[src/rtl/hello_pkg.sv]
// Shared character codes, segment patterns and reset message for hello_scroller.
// Segment constants are active low, bit0 = a .. bit6 = g.
package hello_pkg;

    localparam logic [2:0] CH_H     = 3'b000;
    localparam logic [2:0] CH_E     = 3'b001;
    localparam logic [2:0] CH_L     = 3'b010;
    localparam logic [2:0] CH_O     = 3'b011;
    localparam logic [2:0] CH_BLANK = 3'b100;

    localparam logic [6:0] SEG_H     = 7'b0001001;
    localparam logic [6:0] SEG_E     = 7'b0000110;
    localparam logic [6:0] SEG_L     = 7'b1000111;
    localparam logic [6:0] SEG_O     = 7'b1000000;
    localparam logic [6:0] SEG_BLANK = 7'b1111111;

    // Power-up message "HELLO" followed by blanks.
    function automatic logic [2:0] reset_char(input int i);
        logic [2:0] c;
        c = CH_BLANK;
        case (i)
            0:       c = CH_H;
            1:       c = CH_E;
            2, 3:    c = CH_L;
            4:       c = CH_O;
            default: c = CH_BLANK;
        endcase
        return c;
    endfunction

endpackage

[src/rtl/hello_char_seg.sv]
// Combinational decoder from 3-bit character code to 7-bit active-low segments.
// Ports: i_code (char code, 1xx = blank), o_seg (g..a, active low).
module hello_char_seg
    import hello_pkg::*;
(
    input  logic [2:0] i_code,
    output logic [6:0] o_seg
);

    always_comb begin
        o_seg = SEG_BLANK;
        unique case (i_code)
            CH_H:    o_seg = SEG_H;
            CH_E:    o_seg = SEG_E;
            CH_L:    o_seg = SEG_L;
            CH_O:    o_seg = SEG_O;
            default: o_seg = SEG_BLANK;
        endcase
    end

endmodule

[src/rtl/hello_scroller.sv]
// Scrolling message display: writable character buffer shown as a rotating
// window on NUM_DIGITS seven-segment digits.
// Ports: CLOCK_50, reset (sync, active high), load_en/load_addr/load_char
// (buffer write), run (scroll enable), dir (0 left, 1 right),
// hex (registered segments, digit d at hex[7d+6:7d]), pos (offset), step.
module hello_scroller
    import hello_pkg::*;
#(
    parameter int NUM_DIGITS = 8,
    parameter int MSG_LEN    = 8,
    parameter int TICK_DIV   = 25000000,
    parameter int AW         = 4
) (
    input  logic                    CLOCK_50,
    input  logic                    reset,
    input  logic                    load_en,
    input  logic [AW-1:0]           load_addr,
    input  logic [2:0]              load_char,
    input  logic                    run,
    input  logic                    dir,
    output logic [7*NUM_DIGITS-1:0] hex,
    output logic [AW-1:0]           pos,
    output logic                    step
);

    localparam int              PW       = $clog2(TICK_DIV);
    localparam int              NBUF     = 2 ** AW;
    localparam logic [PW-1:0]   PRE_LAST = PW'(TICK_DIV - 1);
    localparam logic [AW-1:0]   OFF_LAST = AW'(MSG_LEN - 1);

    logic [2:0]              r_buf [NBUF];
    logic [PW-1:0]           r_presc;
    logic [AW-1:0]           r_offset;
    logic                    r_step;
    logic [7*NUM_DIGITS-1:0] r_hex;

    logic                    w_tick;
    logic                    w_load_ok;
    logic [AW-1:0]           w_off_nxt;
    logic [7*NUM_DIGITS-1:0] w_hex;

    assign w_tick    = run && (r_presc == PRE_LAST);
    assign w_load_ok = load_en && (int'(load_addr) < MSG_LEN);

    // Offset moves only on a step; dir is looked at only then.
    always_comb begin
        w_off_nxt = r_offset;
        if (w_tick) begin
            if (dir) begin
                w_off_nxt = (r_offset == '0) ? OFF_LAST
                                             : r_offset - AW'(1);
            end else begin
                w_off_nxt = (r_offset == OFF_LAST) ? '0
                                                   : r_offset + AW'(1);
            end
        end
    end

    always_ff @(posedge CLOCK_50) begin
        if (reset) begin
            r_presc  <= '0;
            r_offset <= '0;
            r_step   <= 1'b0;
        end else begin
            r_step   <= w_tick;
            r_offset <= w_off_nxt;
            // Paused prescaler keeps its count so resume is seamless.
            if (run) begin
                r_presc <= w_tick ? '0 : r_presc + PW'(1);
            end
        end
    end

    always_ff @(posedge CLOCK_50) begin
        if (reset) begin
            for (int i = 0; i < NBUF; i++) begin
                r_buf[i] <= reset_char(i);
            end
        end else if (w_load_ok) begin
            r_buf[load_addr] <= load_char;
        end
    end

    // Digit 0 is rightmost; the leftmost digit shows buffer[offset].
    for (genvar d = 0; d < NUM_DIGITS; d++) begin : g_digit
        localparam int K = NUM_DIGITS - 1 - d;
        logic [AW-1:0] w_idx;
        assign w_idx = AW'((int'(r_offset) + K) % MSG_LEN);
        hello_char_seg u_seg (
            .i_code (r_buf[w_idx]),
            .o_seg  (w_hex[7*d +: 7])
        );
    end

    always_ff @(posedge CLOCK_50) begin
        if (reset) begin
            r_hex <= '1;
        end else begin
            r_hex <= w_hex;
        end
    end

    assign hex  = r_hex;
    assign pos  = r_offset;
    assign step = r_step;

endmodule

[config.mk]
export PLATFORM = ihp-sg13g2
export DESIGN_NAME = hello_scroller
export DESIGN_NICKNAME = d
export VERILOG_FILES = /design/src/rtl/hello_pkg.sv /design/src/rtl/hello_char_seg.sv /design/src/rtl/hello_scroller.sv
export SDC_FILE = /design/constraint.sdc
export NUM_CORES = 1
export LEC_CHECK = 0
export BUFFER_PORTS_ARGS = -buffer_cell sg13g2_buf_2
export CORE_MARGIN = 20
export CORE_UTILIZATION = 35
export DETAILED_ROUTE_END_ITERATION = 12
export HOLD_SLACK_MARGIN = 0.1
export SYNTH_ARGS = -nofsm -noshare
export SYNTH_HDL_FRONTEND = slang
export SYNTH_HIERARCHICAL = 1
export SYNTH_SLANG_ARGS = --single-unit
[constraint.sdc]
create_clock -name CLOCK_50 -period 1.4 [get_ports CLOCK_50]
set_input_delay 0.07 -clock CLOCK_50 [delete_from_list [all_inputs] [get_ports CLOCK_50]]
set_output_delay 0.07 -clock CLOCK_50 [all_outputs]
set_load 0.005 [all_outputs]
**Word level (Yosys, flattened, before mapping)**

Memories as Yosys holds them, arrays and structs flattened. A register that Yosys moved wholly into a read port is not among the register bits.
Cells that the tools add are included.

- Bitwise logic cells: 7
- Multiplexer cells: 22
- Reduce and logical (&&, ||, !) cells: 19
- $add $sub $neg: 10
- Magnitude comparators: 1
- Eq/ne operators: 26

Operator list:

| operator | count |
|---|---|
| 7-bit case mux with 4 select lines | 8 |
| 3-bit by 2-bit equality test with 1-bit output (second input constant) | 16 |
| 25-bit by 1-bit adder with 25-bit output (second input constant) | 1 |
| 25-bit equality test (second input constant) | 1 |
| 25-bit two-way mux | 1 |
| 3-bit by 1-bit equality test with 1-bit output (second input constant) | 8 |
| 3-bit zero test | 8 |
| 4-bit two-way mux | 6 |
| 3-bit OR reduction | 8 |
| 3-bit adder (second input constant) | 4 |
| 1-bit AND (first input constant) | 7 |
| 3-bit by 2-bit adder with 3-bit output (second input constant) | 2 |
| 1-bit two-way mux | 6 |
| 4-bit by 1-bit adder with 4-bit output (second input constant) | 1 |
| 4-bit by 3-bit equality test with 1-bit output (second input constant) | 1 |
| 4-bit zero test | 1 |
| 4-bit < comparator (second input constant) | 1 |
| 4-bit by 1-bit subtractor with 4-bit output (second input constant) | 1 |
| 3-bit by 1-bit adder with 3-bit output (second input constant) | 1 |
| 3-bit two-way mux | 1 |
| 1-bit logical AND | 2 |

- Bits in writable memories: 48
- Register bits: 86
- Input port bits: 12
- Memories kept: 1
- Output and inout port bits: 61

Memory list:

| name | depth | bits a word | rd ports | clocked after memory_dff | wr ports | line | text |
|---|---|---|---|---|---|---|---|
| r_buf | 16 | 3 | 8 | 1 | 16 | hello_scroller.sv:31 | `logic [2:0] r_buf [NBUF];` |

**Depth between registers and ports, before layout**

Gate-level depths: netlist (run 1).

- Word-level depth: 7
- Mapped depth: 8
- Depth with buffers taken out: 6

**By module**

The synthesis (run 1) kept the hierarchy.

Modules (own cells, without submodules):

| module | cells an instance | seq. area each (um^2) | instances | area an instance (um^2) |
|---|---|---|---|---|
| hello_scroller | 458 | 5535.7 | 1 | 10086.1 |
| hello_char_seg | 9 | 0.0 | 8 | 76.2 |

**Worst setup path after synthesis (run 1)**

No wires, ideal clock.

- Kind: register to register
- Start point: register r_offset[1] (netlist: pos[1])
- End point: register r_hex[37] (netlist: hex[37])
- Stages on the path, launching flop included: 9
- Setup slack: -0.089 ns
- Setup time: 0.119 ns
- Arrival: 1.370 ns
- Period minus slack after synthesis: 1.489 ns
- Required time: 1.281 ns
- Cell sequence: dfrbpq_1 > buf_2 > buf_1 > xor2_1 > mux2_1 > xnor2_1 > nand2_1 > buf_1 > or2_1

- Cells in the longest elaborated chain, start to end: 6

RTL lines:

| element | line | text |
|---|---|---|
| from (decl) | hello_scroller.sv:33 | `logic [AW-1:0] r_offset;` |
| from (signal assigned) | hello_scroller.sv:66 | `r_offset <= w_off_nxt;` |
| 3-bit by 2-bit adder with 3-bit output * | hello_scroller.sv:88 | `assign w_idx = AW'((int'(r_offset) + K) % MSG_LEN);` |
| 3-bit OR reduction (no source line) | -- |  |
| 1-bit AND (no source line) | -- |  |
| memory read 16 x 3 bit * | -- |  |
| 3-bit by 2-bit equality test with 1-bit output (tied with other cells) | hello_char_seg.sv:12 | `unique case (i_code)` |
| 7-bit case mux with 4 select lines * | hello_char_seg.sv:12 |  |
| net w_hex[37] | hello_scroller.sv:40 | `logic [7*NUM_DIGITS-1:0] w_hex;` |
| to (signal assigned) | hello_scroller.sv:99 | `r_hex <= w_hex;` |
| to (decl) | hello_scroller.sv:35 | `logic [7*NUM_DIGITS-1:0] r_hex;` |

Mark *: on every way through the listed nets, which the timed path passes. The rest lies on a longest branch.
A chain may end at the register's enable or synchronous reset.

==> metrics.cfg, run 1 <==
[routing]
firstDrtPassIters = 4
drtIter0Drc = 171
drtAntennaViolNets = 0
wl_per_cell_microns = 24.4
drc = 0
dr_total_vias = 4111
avgViaCountPerCell = 5.35
wl_microns = 18800

[cts]
htree_levels = 5
ctsRootBufferMaster = buf_8
cts_inserted_buffers = 49
cts.sinks = 113
clockBufferDepth = 3
path_clk_slew_ps = 20
clock_latency_ps = 360
cts_tree = built

[die]
die_w_microns = 215
io_pins = 73
chipHeight_microns = 215
core-area_sq_um = 29600
tapCellCount = 0
initial_core_util_pct = 36.1
rows = 45
dieArea_sq_um = 46100

[global_route]
grt_max_degree = 17
grt_pass1_wl_microns = 29100
grt_pass1_vias = 4382
grtUsageTotal_pct = 5.52
overflow = 0
antenna_found_initial = 0

[logic_synthesis]
synth_area_per_cell_sq_um = 20.2
synth-simple-area-share_pct = 17.7
synth_xor_area_share_pct = 4.61
syn_inst = 530
yosys_register_bits = 113
muxShareOfSynthArea_pct = 18.8
netlist_area_sq_um = 10700
synth_comb_area_leader = multiplexers
synth_compound_area_share_pct = 2.09
synth_cell_types = 31
yosys_warnings = 11
synthFlopType = dfrbpq_1
synth-seq-area-share_pct = 51.8

[placed_design]
gp_congestion = 0.478
dp_hpwl_microns = 14100
portBuffers = 72
dpl-instance-area_sq_um = 12000

[timing]
worst_slew_pin_slew_ps = 284
hold_viol_final = 0
skew_ps = 5.22
drv_fanout = 1
worst_hold_slack_ps = 132
slew-limit-headroom_pct = 88.7
fin_tns_setup_ps = 0
final-max-slew-violation-count = 0
setup_violations = 0
rsz0062_at_grt = no
period_minus_slack_ps = 1300
min_period_over_period_pct = 93.0
fmax_mhz = 768

[min_path]
holdPathStages = 4
hold_start = load_addr[2]
hold_path_end = r_buf[1][0]
holdCritPathClass = in2reg

[critical_path]
crit_type = reg2reg
crit_fanout = 7
rrSetupSlack_ps = 100
reg2reg_depth = 6
cp-end-kind = flip-flop
cp_data_required_time_ps = 1620
rr_startpoint = r_presc[13]
worstPathArrival_ps = 1520
critPathLaunchType = flip-flop

[layout]
final_cell_mix = 113 x dfrbpq_1, 113 x tiehi, 74 x buf_2, 66 x or2_1, 48 x mux2_1
final_nets = 767
nFillCells = 1689
antenna_cells = 0
drive_above_1_share_pct = 19.3
synthToLayoutAreaGrowth_pct = 29.7
final_design_area_no_fill_sq_um = 13900

[power_and_ir_drop]
finalPower_w = 0.00919
leakage_nw = 1080
vdd_drop_max_v = 0.00684
powerDensity_nw_per_um2 = 663

[run_status]
violations = fanout limit
status = complete, but fails checks

[job]
maxCapViolations = 0

-- cell usage after synthesis (2+ instances only) --
| cell type | number | area (sq um) |
|---|---|---|
| a21oi_1 | 9 | 81.6 |
| a22oi_1 | 3 | 32.5 |
| and2_1 | 8 | 72.6 |
| and3_1 | 3 | 38.1 |
| buf_1 | 50 | 363 |
| buf_2 | 4 | 36.3 |
| buf_8 | 2 | 47.2 |
| dfrbpq_1 | 113 | 5540 |
| inv_1 | 15 | 81.6 |
| mux2_1 | 48 | 871 |
| mux4_1 | 30 | 1140 |
| nand2_1 | 30 | 218 |
| nand2b_1 | 5 | 45.4 |
| nand3_1 | 10 | 90.7 |
| nand4_1 | 11 | 120 |
| nor2_1 | 28 | 203 |
| nor2_2 | 2 | 21.8 |
| nor2b_1 | 23 | 209 |
| nor3_1 | 5 | 45.4 |
| nor4_1 | 3 | 32.7 |
| nor4_2 | 2 | 43.5 |
| o21ai_1 | 12 | 109 |
| or2_1 | 66 | 599 |
| or2_2 | 8 | 87.1 |
| or3_1 | 2 | 25.4 |
| xnor2_1 | 17 | 247 |
| xor2_1 | 17 | 247 |
-- layout make-up --
cell class	count	area, sq um	share of cell area [%]
multi-input cells	345	4650	33.5
inverters	15	81.6	0.589
clock inverters	15	81.6	0.589
repair buffers	118	1200	8.65
flip-flops and latches	113	5540	39.9
clock buffers	49	1500	10.8
tie cells	113	820	5.91
-- logic make-up (layout without fill, tap and decap cells) --
kind of cell / Yosys count / after routing
xor gates and xnor gates: 34 / 34
AOI/OAI and AO/OA: 24 / 24
buffers and inverters: 71 / 197
other: 1 / 113
and+or+nand+nor: 209 / 209
muxes: 78 / 78
DFF: 113 / 113
-- how the worst max path moves through the flow --
stage,startpoint,end
2_1_floorplan,pos[0],hex[16]
3_3_place_gp,r_presc[21],flip-flop
3_5_place_dp,pos[1],hex[8]
4_1_cts,pos[1],hex[36]
5_1_grt,r_presc[21],flip-flop
6_report,r_presc[13],flip-flop
-- report_power, final --
| part | internal (W) | switching [W] | total (W) |
|---|---|---|---|
| Combinational | 0.0000976 | 0.000123 | 0.000220 |
| Clock | 0.00341 | 0.00129 | 0.00470 |
| Sequential | 0.00425 | 0.0000216 | 0.00427 |
-- per-layer routing --
layer | track usage (%) | routed length [microns]
Metal5 | 0 | 0
Metal4 | 0 | 269
Metal3 | 8.56 | 8180
Metal2 | 14.1 | 10300
-- per-stage QoR --
step	setup WS (ps)	std cells	util, %
floorplan	20.4	642	-
global placement	74.1	692	40.6
detailed placement	39.9	692	40.6
CTS	28.3	765	46.4
global route	2.26	768	46.8
finish	97.3	768	46.8
-- sequential cells by signal, indices dropped and copies added (netlist names), named ones only --
name	count
r_buf	24
r_presc	25
hex	56
pos	4
step	1
-- worst max-delay path: stages, from the launching register on --
cell	delay, ps
dfrbpq_1	230
nand4_1	180
nor4_2	210
nand3_1	120
buf_2	140
or3_1	170
a21oi_1	100
-- timing repair --
action	in CTS	in global routing
hold buffers	9	0
pin swaps	0	2
gates resized for setup	1	6
hold endpoints to repair	37	0
endpoints found under the setup margin	2	26
setup buffers	0	3
(Power assumes the default switching activity.)
==> run 2: changes to the inputs <==
--- a/config.mk
+++ b/config.mk
@@ -5,11 +5,13 @@
 export SDC_FILE = /design/constraint.sdc
 export NUM_CORES = 1
 export LEC_CHECK = 0
+export ABC_AREA = 1
 export BUFFER_PORTS_ARGS = -buffer_cell sg13g2_buf_2
 export CORE_MARGIN = 20
-export CORE_UTILIZATION = 35
+export CORE_UTILIZATION = 53
 export DETAILED_ROUTE_END_ITERATION = 12
 export HOLD_SLACK_MARGIN = 0.1
+export PLACE_DENSITY = 0.78
 export SYNTH_ARGS = -nofsm -noshare
 export SYNTH_HDL_FRONTEND = slang
 export SYNTH_HIERARCHICAL = 1
==> run 2 against run 1 <==
  * The run still ends with fanout limit unresolved
  * Sequential cell count did not move
  * Fmax is 4.7% lower
  * Via count rose by 32%
  * First-iteration DRC count grew 89%
  * Synthesized area down 2.5%
  * Worst hold slack improved by 2.0 ps
  * Total power is 0.91% higher
  * Clock power is 1% higher
  * Critical path type unchanged
==> metrics.cfg, run 2 <==
[routing]
drc = 0  ; unchanged
drtIter0Drc = 323  ; +89%
wl_per_cell_microns = 21.6  ; -11%
dr_total_vias = 5429  ; +32%
wl_microns = 21800  ; +16%
dr_wl_metal4_microns = 1150  ; +330%
wl_metal2_microns = 12200  ; +19%
avgViaCountPerCell = 5.40  ; +0.92%
firstDrtPassIters = 4  ; unchanged
drtAntennaViolNets = 0  ; unchanged
wl_metal3_microns = 8390  ; +2.5%

[global_route]
antenna_found_initial = 0  ; unchanged
overflow = 0  ; unchanged
grtUsageTotal_pct = 8.69  ; +3.2 points
grt_max_degree = 17  ; unchanged
grt_pass1_vias = 5124  ; +17%
grt_pass1_wl_microns = 33000  ; +13%

[critical_path]
rrSetupSlack_ps = 30  ; -60 ps
cp_data_required_time_ps = 1640  ; +20 ps
crit_type = reg2reg
cp-end-kind = flip-flop
reg2reg_depth = 9  ; +3
rr_startpoint = pos[0]
r2r_end = hex[43]
worstPathArrival_ps = 1610  ; +90 ps
crit_fanout = 8  ; +1
critPathLaunchType = flip-flop

[logic_synthesis]
synth_area_per_cell_sq_um = 14.7  ; -27%
synth-seq-area-share_pct = 53.1  ; +1.3 points
synth_top_area_cell = dfrbpq_1
synth_top_area_share_pct = 53.1  ; +1.3 points
synthFlopType = dfrbpq_1
yosys.cell_count.top_type = dfrbpq_1
synth_cell_types = 29  ; -6.5%
yosys_register_bits = 113  ; unchanged
synthTopCellsByArea = dfrbpq_1 53%, nand2_1 7.6%, o21ai_1 6.4%
yosys_warnings = 11  ; unchanged
synthTopCellsByCount = 113 x dfrbpq_1, 109 x nand2_1, 95 x inv_1, 73 x o21ai_1, 67 x nand2b_1
syn_inst = 711  ; +34%
netlist_area_sq_um = 10400  ; -2.5%

[layout]
final_design_area_no_fill_sq_um = 14400  ; +3.6%
final_common_cell = tiehi
largest_reg_flops = 56  ; unchanged
drive_above_1_share_pct = 19.7  ; +0.43 points
synthToLayoutAreaGrowth_pct = 37.9
final_util_pct = 75.6  ; +29 points
final_cell_mix = 113 x tiehi, 111 x dfrbpq_1, 104 x nand2_1, 96 x inv_1, 80 x buf_2
final_nets = 1004  ; +31%
antenna_cells = 0  ; unchanged

[run_status]
violations = fanout limit
status = complete, but fails checks

[placed_design]
portBuffers = 72  ; unchanged
dpl-instance-area_sq_um = 12000  ; +0.23%
dp_hpwl_microns = 15600  ; +10%
gp_congestion = 0.541  ; +13%
place_ws_ps = 0.601  ; -39.3 ps

[cts]
cts.sinks = 113  ; unchanged
ctsRootBufferMaster = buf_8
htree_levels = 5  ; unchanged
cts_inserted_buffers = 49  ; unchanged
cts_tree = built
path_clk_slew_ps = 20  ; about the same
clock_latency_ps = 360  ; about the same
clockBufferDepth = 3  ; unchanged

[timing]
final-max-slew-violation-count = 0  ; unchanged
period_minus_slack_ps = 1370  ; +64.3 ps
hold_viol_final = 0  ; unchanged
setup_slack_ps = 33.0  ; -64.3 ps
setup_violations = 0  ; unchanged
drv_fanout = 1  ; unchanged
worst_slew_pin_slew_ps = 302  ; +18.1 ps
rsz0062_at_grt = yes
fmax_mhz = 732  ; -4.7%
min_period_over_period_pct = 97.6  ; +4.6 points
skew_ps = 5.64  ; +0.422 ps
worst_hold_slack_ps = 134  ; +1.97 ps
slew-limit-headroom_pct = 87.9  ; -0.72 points

[die]
core-area_sq_um = 19000  ; -36%
die_w_microns = 180  ; -16%
rows = 36  ; -20%
io_pins = 73  ; unchanged
initial_core_util_pct = 54.8  ; +19 points
tapCellCount = 0  ; unchanged
chipHeight_microns = 180  ; -16%
dieArea_sq_um = 32500  ; -30%

[min_path]
hold_start = load_en
holdPathStages = 7  ; +3
holdCritPathClass = in2reg
hold_path_end = r_buf[5][1]

[power_and_ir_drop]
finalPower_w = 0.00928  ; +0.91%
powerDensity_nw_per_um2 = 645  ; -2.6%
leakage_nw = 407  ; -62%
vdd_drop_max_v = 0.0164  ; +140%

[job]
maxCapViolations = 0  ; unchanged

==> run 2: cell count changes after synthesis, moves of 10 or more <==
cell and change:
mux2_1 -45, or2_1 -66, nor3_1 +23, inv_1 +80, o21ai_1 +61, a22oi_1 +10
a21oi_1 +43, nor2b_1 -10, xor2_1 -16, mux4_1 -30, nand2_1 +79, nand2b_1 +62
nor2_1 +25
==> run 2: critical path, cell delays in order (launching register included) <==
cell and delay, ps:
dfrbpq_2 200, nor2_1 140, nor2b_2 90, buf_2 140, nand2_1 80, o21ai_1 100, o21ai_1 190, xnor2_1 130
nand2_1 80, nand2b_1 90
==> run 2: final cells by class <==
class | count | area, sq um
Clock buffer | 49 | 1500
Clock inverter | 15 | 81.6
Fill cell | 809 | 4630
Inverter | 97 | 561
Multi-Input combinational cell | 451 | 4140
Sequential cell | 113 | 5540
Tie cell | 113 | 820
Timing Repair Buffer | 167 | 1730
==> run 2: per-stage QoR <==
step                      TNS, ps  instances
after floorplan                 0        823
after global placement          0        907
after detailed placement        0        907
after CTS                       0        991
after global routing         -362       1005
final                           0       1005
==> run 2: timing repair <==
item | CTS | global route
hold buffers | 16 | 0
gates resized for setup | 4 | 67
endpoints found under the hold margin | 48 | 0
setup endpoints to repair | 5 | 39
pin swaps | 1 | 21
setup buffers | 4 | 15
==> run 2: worst max path at each step <==
stage / from / slack (ps) / depth (start not counted) / endpoint
4_1_cts: load_addr[1] / 20 / 8 / r_buf[6][0]
3_5_place_dp: pos[0] / 0.6 / 10 / hex[43]
3_3_place_gp: pos[0] / 50 / 11 / hex[36]
5_1_grt: pos[0] / -90 / 9 / hex[43]
2_1_floorplan: pos[2] / 20 / 10 / hex[16]
6_report: pos[0] / 30 / 9 / hex[43]
==> run 2: power breakdown <==
group	internal, W	total [W]	switching [W]
combinational	0.000102	0.000251	0.000149
sequential	0.00425	0.00426	0.0000158
clock	0.00341	0.00476	0.00135
total	0.00776	0.00928	0.00152
==> run 2: kinds of logic after synthesis <==
family          share of synthesized area, %
xor+xnor                                1.67
simple gates                            23.5
compound gates                          12.5
buf+inv                                 8.63
other cells                           0.0696
flops                                   53.1
mux                                    0.522
==> run 2: per-layer routing <==
metal   track usage [%]  up-vias  part of all wire, %
Metal1                -     2800                    -
Metal2             23.7     2421                   56
Metal3             12.2      208                   39
Metal4            0.247        0                  5.3
Metal5                0        -                    0
